`src/rtl/mem_arbiter_pkg.sv`:
```
// Shared types and defaults for the instruction/data memory arbiter.
package xr_mem_pkg;

    localparam int AW_DEFAULT   = 32;
    localparam int DW_DEFAULT   = 32;
    localparam int STARVE_CNT_W = 4;

    // Owner of the read whose data is on mem_rdata this cycle.
    typedef enum logic [1:0] {
        OWN_NONE = 2'd0,
        OWN_IF   = 2'd1,
        OWN_D    = 2'd2
    } mem_owner_t;

endpackage

```
`src/rtl/mem_arbiter_if.sv`:
```
// Bundle of fetch, data and memory-side signals around the arbiter.
// master = the arbiter itself, slave = core ports plus SRAM.
interface mem_arbiter_if #(
    parameter int AW = 32,
    parameter int DW = 32
);
    logic          if_req;
    logic [AW-1:0] if_addr;
    logic          if_gnt;
    logic          if_rvalid;
    logic [DW-1:0] if_rdata;

    logic            d_req;
    logic [AW-1:0]   d_addr;
    logic            d_wr_en;
    logic [DW/8-1:0] d_be;
    logic [DW-1:0]   d_wdata;
    logic            d_gnt;
    logic            d_rvalid;
    logic [DW-1:0]   d_rdata;

    logic            mem_en;
    logic [AW-1:0]   mem_addr;
    logic            mem_wr_en;
    logic [DW/8-1:0] mem_be;
    logic [DW-1:0]   mem_wdata;
    logic            mem_ready;
    logic [DW-1:0]   mem_rdata;

    modport master (
        input  if_req, if_addr, d_req, d_addr, d_wr_en, d_be, d_wdata,
               mem_ready, mem_rdata,
        output if_gnt, if_rvalid, if_rdata, d_gnt, d_rvalid, d_rdata,
               mem_en, mem_addr, mem_wr_en, mem_be, mem_wdata
    );

    modport slave (
        output if_req, if_addr, d_req, d_addr, d_wr_en, d_be, d_wdata,
               mem_ready, mem_rdata,
        input  if_gnt, if_rvalid, if_rdata, d_gnt, d_rvalid, d_rdata,
               mem_en, mem_addr, mem_wr_en, mem_be, mem_wdata
    );

endinterface

```
`src/rtl/mem_arbiter_starve_cnt.sv`:
```
// Saturating counter of consecutive data grants taken while fetch waits.
import xr_mem_pkg::*;

module starve_cnt #(
    parameter int LIMIT = 4
) (
    input  logic                    clk,
    input  logic                    rst,
    input  logic                    clr,
    input  logic                    inc,
    output logic [STARVE_CNT_W-1:0] cnt,
    output logic                    at_limit
);

    localparam logic [STARVE_CNT_W-1:0] LIMIT_V = STARVE_CNT_W'(LIMIT);

    logic [STARVE_CNT_W-1:0] cnt_reg;
    logic [STARVE_CNT_W-1:0] cnt_next;

    always_comb begin
        cnt_next = cnt_reg;
        if (clr) begin
            cnt_next = '0;
        end else if (inc && (cnt_reg < LIMIT_V)) begin
            cnt_next = cnt_reg + 1'b1;
        end
    end

    always_ff @(posedge clk) begin
        if (rst) begin
            cnt_reg <= '0;
        end else begin
            cnt_reg <= cnt_next;
        end
    end

    assign cnt      = cnt_reg;
    assign at_limit = (cnt_reg >= LIMIT_V);

endmodule

```
`src/rtl/mem_arbiter.sv`:
```
// Fetch/data arbiter for one single-port SRAM with 1-cycle read latency.
// Data has priority; a starvation counter hands fetch a slot after STARVE_MAX data grants.
import xr_mem_pkg::*;

module mem_arbiter #(
    parameter int AW         = AW_DEFAULT,
    parameter int DW         = DW_DEFAULT,
    parameter int STARVE_MAX = 4
) (
    input  logic          clk,
    input  logic          rst,
    mem_arbiter_if.master bus
);

    localparam int BW = DW / 8;

    logic                    fetch_win;
    logic                    data_win;
    logic                    starve_at_limit;
    logic [STARVE_CNT_W-1:0] starve_val;
    logic [AW-1:0]           sel_addr;
    mem_owner_t              resp_own_reg;
    mem_owner_t              resp_own_next;

    // Requests are combinational into grants, so reset must mask them here.
    always_comb begin
        fetch_win = 1'b0;
        data_win  = 1'b0;
        if (!rst) begin
            fetch_win = bus.if_req && (!bus.d_req || starve_at_limit);
            data_win  = bus.d_req && !fetch_win;
        end
    end

    assign sel_addr      = fetch_win ? bus.if_addr : bus.d_addr;
    assign bus.mem_en    = fetch_win || data_win;
    assign bus.mem_addr  = sel_addr;
    assign bus.mem_wr_en = data_win && bus.d_wr_en;
    assign bus.mem_wdata = bus.d_wdata;
    assign bus.if_gnt    = fetch_win && bus.mem_ready;
    assign bus.d_gnt     = data_win && bus.mem_ready;

    genvar gi;
    generate
        for (gi = 0; gi < BW; gi++) begin : g_be
            assign bus.mem_be[gi] = fetch_win || bus.d_be[gi];
        end
    endgenerate

    starve_cnt #(
        .LIMIT (STARVE_MAX)
    ) u_starve (
        .clk      (clk),
        .rst      (rst),
        .clr      (bus.if_gnt || !bus.if_req),
        .inc      (bus.d_gnt && bus.if_req),
        .cnt      (starve_val),
        .at_limit (starve_at_limit)
    );

    // Response-owner tracker: state register, next state, outputs.
    always_ff @(posedge clk) begin
        if (rst) begin
            resp_own_reg <= OWN_NONE;
        end else begin
            resp_own_reg <= resp_own_next;
        end
    end

    always_comb begin
        resp_own_next = OWN_NONE;
        if (bus.if_gnt) begin
            resp_own_next = OWN_IF;
        end else if (bus.d_gnt && !bus.d_wr_en) begin
            resp_own_next = OWN_D;
        end
    end

    // rst also masks rvalid so a read granted just before reset is dropped.
    always_comb begin
        bus.if_rvalid = (resp_own_reg == OWN_IF) && !rst;
        bus.d_rvalid  = (resp_own_reg == OWN_D) && !rst;
        bus.if_rdata  = bus.mem_rdata;
        bus.d_rdata   = bus.mem_rdata;
    end

endmodule

```
`src/flat_wrapper.sv`:
```
// flat-port wrapper written by rule: the top's interface ports become plain ports
module mem_arbiter_flat 
#(
    parameter int AW         = AW_DEFAULT,
    parameter int DW         = DW_DEFAULT,
    parameter int STARVE_MAX = 4
)
  (clk, rst, bus_if_req, bus_if_addr, bus_d_req, bus_d_addr, bus_d_wr_en, bus_d_be, bus_d_wdata, bus_mem_ready, bus_mem_rdata, bus_if_gnt, bus_if_rvalid, bus_if_rdata, bus_d_gnt, bus_d_rvalid, bus_d_rdata, bus_mem_en, bus_mem_addr, bus_mem_wr_en, bus_mem_be, bus_mem_wdata);
  mem_arbiter_if #(.AW(AW), .DW(DW)) bus_i ();
  input  logic clk;
  input  logic rst;
  input wire logic [$bits(bus_i.if_req)-1:0] bus_if_req;
  input wire logic [$bits(bus_i.if_addr)-1:0] bus_if_addr;
  input wire logic [$bits(bus_i.d_req)-1:0] bus_d_req;
  input wire logic [$bits(bus_i.d_addr)-1:0] bus_d_addr;
  input wire logic [$bits(bus_i.d_wr_en)-1:0] bus_d_wr_en;
  input wire logic [$bits(bus_i.d_be)-1:0] bus_d_be;
  input wire logic [$bits(bus_i.d_wdata)-1:0] bus_d_wdata;
  input wire logic [$bits(bus_i.mem_ready)-1:0] bus_mem_ready;
  input wire logic [$bits(bus_i.mem_rdata)-1:0] bus_mem_rdata;
  output wire logic [$bits(bus_i.if_gnt)-1:0] bus_if_gnt;
  output wire logic [$bits(bus_i.if_rvalid)-1:0] bus_if_rvalid;
  output wire logic [$bits(bus_i.if_rdata)-1:0] bus_if_rdata;
  output wire logic [$bits(bus_i.d_gnt)-1:0] bus_d_gnt;
  output wire logic [$bits(bus_i.d_rvalid)-1:0] bus_d_rvalid;
  output wire logic [$bits(bus_i.d_rdata)-1:0] bus_d_rdata;
  output wire logic [$bits(bus_i.mem_en)-1:0] bus_mem_en;
  output wire logic [$bits(bus_i.mem_addr)-1:0] bus_mem_addr;
  output wire logic [$bits(bus_i.mem_wr_en)-1:0] bus_mem_wr_en;
  output wire logic [$bits(bus_i.mem_be)-1:0] bus_mem_be;
  output wire logic [$bits(bus_i.mem_wdata)-1:0] bus_mem_wdata;
  assign bus_i.if_req = bus_if_req;
  assign bus_i.if_addr = bus_if_addr;
  assign bus_i.d_req = bus_d_req;
  assign bus_i.d_addr = bus_d_addr;
  assign bus_i.d_wr_en = bus_d_wr_en;
  assign bus_i.d_be = bus_d_be;
  assign bus_i.d_wdata = bus_d_wdata;
  assign bus_i.mem_ready = bus_mem_ready;
  assign bus_i.mem_rdata = bus_mem_rdata;
  assign bus_if_gnt = bus_i.if_gnt;
  assign bus_if_rvalid = bus_i.if_rvalid;
  assign bus_if_rdata = bus_i.if_rdata;
  assign bus_d_gnt = bus_i.d_gnt;
  assign bus_d_rvalid = bus_i.d_rvalid;
  assign bus_d_rdata = bus_i.d_rdata;
  assign bus_mem_en = bus_i.mem_en;
  assign bus_mem_addr = bus_i.mem_addr;
  assign bus_mem_wr_en = bus_i.mem_wr_en;
  assign bus_mem_be = bus_i.mem_be;
  assign bus_mem_wdata = bus_i.mem_wdata;
  mem_arbiter #(.AW(AW), .DW(DW), .STARVE_MAX(STARVE_MAX)) u_core (.clk(clk), .rst(rst), .bus(bus_i));
endmodule
```
`config.mk`:
```
export PLATFORM = asap7
export DESIGN_NAME = mem_arbiter_flat
export DESIGN_NICKNAME = d
export VERILOG_FILES = /design/src/rtl/mem_arbiter_pkg.sv /design/src/rtl/mem_arbiter_if.sv /design/src/rtl/mem_arbiter_starve_cnt.sv /design/src/rtl/mem_arbiter.sv /design/src/flat_wrapper.sv
export SDC_FILE = /design/constraint.sdc
export NUM_CORES = 1
export LEC_CHECK = 0
export BUFFER_PORTS_ARGS = -buffer_cell BUFx4_ASAP7_75t_R
export CAP_MARGIN = 30
export CORE_ASPECT_RATIO = 1.4
export CORE_MARGIN = 1
export CORE_UTILIZATION = 29
export CORNER = BC
export DETAILED_ROUTE_END_ITERATION = 10
export PLACE_DENSITY = 0.95
export SLEW_MARGIN = 0
export SYNTH_ARGS = -nofsm -noshare
export SYNTH_HDL_FRONTEND = slang
export SYNTH_SLANG_ARGS = --single-unit
```
`constraint.sdc`:
```
# times in ps, capacitances in fF
create_clock -name clk -period 273 [get_ports clk]
set_input_delay 81.9 -clock clk [delete_from_list [all_inputs] [get_ports clk]]
set_output_delay 81.9 -clock clk [all_outputs]
set_load 0.5 [all_outputs]
```
After elaboration in Yosys (flattened, before gate mapping)
Index checks and enable logic that the tools add are counted. W data, S select, Z words.

Flip-flop bits (word level): 6. Output and inout port bits: 138.

$add $sub $neg: 1. $lt $le $gt $ge: 2. Eq/ne operators: 2. Multiplexer cells: 5. Reductions and logical operators: 24.

Operator list (number): $mux W32 (1); $logic_and A1 B1 Y1 (10); $logic_or A1 B1 Y1 (7); $logic_not A1 Y1 (5); $add A4 B1 Y4 const B (1); $ge A4 B3 Y1 const B (1); $lt A4 B3 Y1 const B (1); $reduce_or A2 Y1 (2); $mux W1 (3); $eq A2 B1 Y1 const B (1); $eq A2 B2 Y1 const B (1); $mux W2 (1).

Longest topological paths before layout
Word-level depth: 10. Depth in mapped cells: 6.

By module
A second synthesis with hierarchy kept.

Cell total of the unflattened synthesis: 217. Area total of the unflattened synthesis: 19.144 um^2.

Modules (own cells, without submodules): mem_arbiter (instances 1, cells an instance 196, area an instance 16.490 um^2, seq. area each 0.583 um^2); starve_cnt (instances 1, cells an instance 21, area an instance 2.654 um^2, seq. area each 1.166 um^2).

Worst setup path after synthesis
Ideal clock, no wire load.

Path kind: input-to-output. Start: input port bus_d_req. End: output port bus_mem_addr[10]. Arrival: 180.3 ps. Setup slack: 10.8 ps. Cell stages on the path: 6. Buffers on the path: 2. Path through: AND3x4 > NOR3x2 > BUFx6f > BUFx6f > AND2x2 > AO21x2.

Longest elaborated chain between the ends: 5.

RTL lines: from (decl) (RTL line flat_wrapper.sv:14) `input wire logic [$bits(bus_i.d_req)-1:0] bus_d_req;`; $logic_not A1 Y1 (RTL line mem_arbiter.sv:30) `fetch_win = bus.if_req && (!bus.d_req || starve_at_limit);`; $logic_or A1 B1 Y1 (RTL line mem_arbiter.sv:30); $logic_and A1 B1 Y1 (RTL line mem_arbiter.sv:30); $mux W1 (RTL line mem_arbiter.sv:29) `if (!rst) begin`; $mux W32 (RTL line mem_arbiter.sv:35) `assign sel_addr = fetch_win ? bus.if_addr : bus.d_addr;`; to (decl) (RTL line flat_wrapper.sv:28) `output wire logic [$bits(bus_i.mem_addr)-1:0] bus_mem_addr;`.

Every way passes these cells.

Final worst setup path
Start: input port bus_d_req. End: output port bus_mem_addr[16].

The elaborated chain is that of the path after synthesis.

==> impl_metrics.yaml <==
cells_and_area:
  final_layout_size_suffix_gt1_frac: 0.819
  final_common_cell: "BUFx4_ASAP7_75t_R"
  ff_latch_area_um2: 1.75
  fillCellCount: 315
  commonest_cells_after_routing_fill_and_taps_aside: "90 x BUFx4_ASAP7_75t_R, 34 x AND2x2_ASAP7_75t_R, 22 x AO21x1_ASAP7_75t_R"
  largest_register_ffs: 4
  layoutNonFillerInstCount: 311
  antennaDiodeCount: 0
  finish.utilization: 0.452
  layout.cell_area.non_filler_um2: 28.0
  synthToLayoutAreaGrowth_pct: 49.3
  multiInputGateArea_um2: 9.14
  layout.nets: 383
grt:
  grt_util_all_layers: 0.0630
  globalRoutem2Util: 0.0975
  globalRoutem4Util: 0.0294
  grt_max_degree: 15
  global_route_wire_length_before_repair_um: 827
  global_route.usage.m3: 0.119
  grt_pass1_vias: 1854
  top_usage_layer: "M3"
  globalRoute.totalOverflow: 0
timing:
  finalSetupTns_ps: -292
  hold_viol: 0
  worst_hold_slack_ps: 45.7
  final_critical_path_time_including_i_o_delays_and_setup_ps: 284
  layout_worst_path_cycle_share: 1.04
  maxClockFrequency_ghz: 3.52
  setup-violations-final: 37
  maxSlewHeadroom: 0.918
  setup_ws_ps: -11.3
  finClkSkew_ps: 0.888
  slew_at_the_pin_closest_to_its_max_slew_limit_ps: 26.4
  setup_repair_after_global_routing_missed_its_margin: "true"
  maxSlewViolCount: 0
power_and_ir_drop:
  vdd.ir_drop.worst_uv: 795
  finalPower_mw: 0.177
  p_leak_nw: 20.8
  powerDensity_mw_per_mm2: 6310
placement:
  routabilityCongestion: 0.529
  dp_worst_setup_slack_ps: -19.3
  post_detail_place_hpwl_um: 459
  placed_cells_incl_taps: 300
  portBuffers: 115
  placed_cell_area_um2: 25.6
outcome:
  status: "finished with violations"
  violations_in_the_final_reports: "negative setup slack"
detailed_routing:
  detail_route.drc_violations: 0
  overall_routed_net_length_um: 566
  dr_total_vias: 1719
  detail_route.first_pass.iterations: 3
  detailedRoute.firstIterationViolations: 25
  postRouteAntennaNets: 0
  wl_per_cell_um: 1.82
  post_drt_via_cell_ratio: 5.53
yosys:
  synthesis.area_per_instance_um2: 0.0882
  synth-simple-area-share: 0.271
  postSynthNetCount: 351
  synth_sequential_area_ratio: 0.0932
  synth_compound_area_frac: 0.196
  synth-seq-cells: 6
  synth.lib_cells_used.distinct: 17
  yosysWarnings: 1
  xor_xnor_share_of_the_synthesized_area: 0
  mappedNetlistArea_um2: 18.8
  synth_fa_ha_area_frac: 0
  instance_count_of_the_mapped_netlist: 213
  main_combinational_cell_family_by_area_after_synthesis: "buffers and inverters"
floorplanning:
  initial_core_util: 0.303
  die_area_um2: 101
  core-area_um2: 62.0
  rows: 34
  die_w_um: 8.80
  design.portCount: 276
  die_height_um: 11.5
setup_path:
  crit_fanout: 6
  critPathRequiredTime_ps: 191
  critPathMaxStageDelay_ps: 35
  kind_of_critical_path: "in -> out"
  cpMaxStageDelayCell: "OR3x2_ASAP7_75t_R"
  startpoint_type: "primary input"
  critical_path.endpoint_type: "primary output"
  path_delay_family: "simple AND/OR/NAND/NOR gates"
  critical_path.n_buffers_inverters: 3
  cp.arrival_ps: 202
  timing.critical_path.cells: "BUFx12f -> AND3x4 -> OR3x2 -> BUFx6f -> AO21x2 -> BUFx4"
clock_tree:
  cts_made_buffers: 3
  root_buffer: "BUFx2_ASAP7_75t_R"
  clkTransAtPathRegs_ps: 9
  cts.path.max_buffers: 2
  clock-sinks: 6
  cts_tree: "built"
  cts_hold_repair.buffers: 0
  htree_levels: 1
  worst_skew_pair.late_latency_ps: 26
run:
  timing.max_cap.violations: 0
hold_path:
  hold_path.class: "reg -> reg"
-- tightest hold or removal path: stages (launching register included) --
cell and delay, ps:
DFFHQNx1_ASAP7_75t_R 39, OR4x1_ASAP7_75t_R 13, INVx1_ASAP7_75t_R 5
-- routing by layer --
metal / vias to the layer above / wire (um)
M1: 638 / -
M2: 734 / 159
M3: 134 / 233
M4: 185 / 76
M5: 28 / 92
M6: 0 / 4
M7: - / 0
-- cell usage after synthesis (all sizes together) --
| master | count | area share |
|---|---|---|
| BUF | 104 | 0.42 |
| AND2 | 40 | 0.19 |
| NOR3 | 1 | 0.016 |
| AND4 | 2 | 0.011 |
| AO21 | 36 | 0.18 |
| OR4 | 1 | 0.0054 |
| OR3 | 1 | 0.0047 |
| OA21 | 1 | 0.0054 |
| OR2 | 4 | 0.019 |
| DFFHQN | 6 | 0.093 |
| OA211 | 2 | 0.012 |
| AND3 | 5 | 0.030 |
| INV | 10 | 0.023 |
-- cells by family after synthesis --
kind of cell	Yosys count
buffers and inverters	114
AO/OA/AOI/OAI	39
AND/OR/NAND/NOR	54
flip-flops	6
-- layout make-up --
| cell class | count | share of cell area |
|---|---|---|
| timing repair buffer | 131 | 0.517 |
| multi-input combinational | 93 | 0.326 |
| tap | 68 | 0.0707 |
| sequential | 6 | 0.0624 |
| inverter | 10 | 0.0161 |
| clock buffer | 3 | 0.00780 |
-- report_power, final --
part	internal (mW)	switching, mW
registers	0.0340	0.000320
logic	0.0871	0.0296
clock network	0.0146	0.0113
-- repair_timing --
item                       4_1_cts  5_1_grt
setup endpoints to repair       36       36
setup buffers                    1        2
pin swaps                        6       15
cloned                           3        2
resized for setup               36       25
-- path summary, 6_finish.rpt --
kind	to	slack, ps	depth (start not counted)	startpoint
worst max-delay path	bus_mem_addr[16]	-11	6	bus_d_req
worst min-delay path	u_core.u_starve.cnt[3]	46	2	u_core.u_starve.cnt[3]
worst max register to register	u_core.u_starve.cnt[1]	132	5	u_core.u_starve.cnt[3]
worst min register to register	u_core.u_starve.cnt[3]	46	2	u_core.u_starve.cnt[3]
Note: power is estimated with default switching activity, not from simulation.
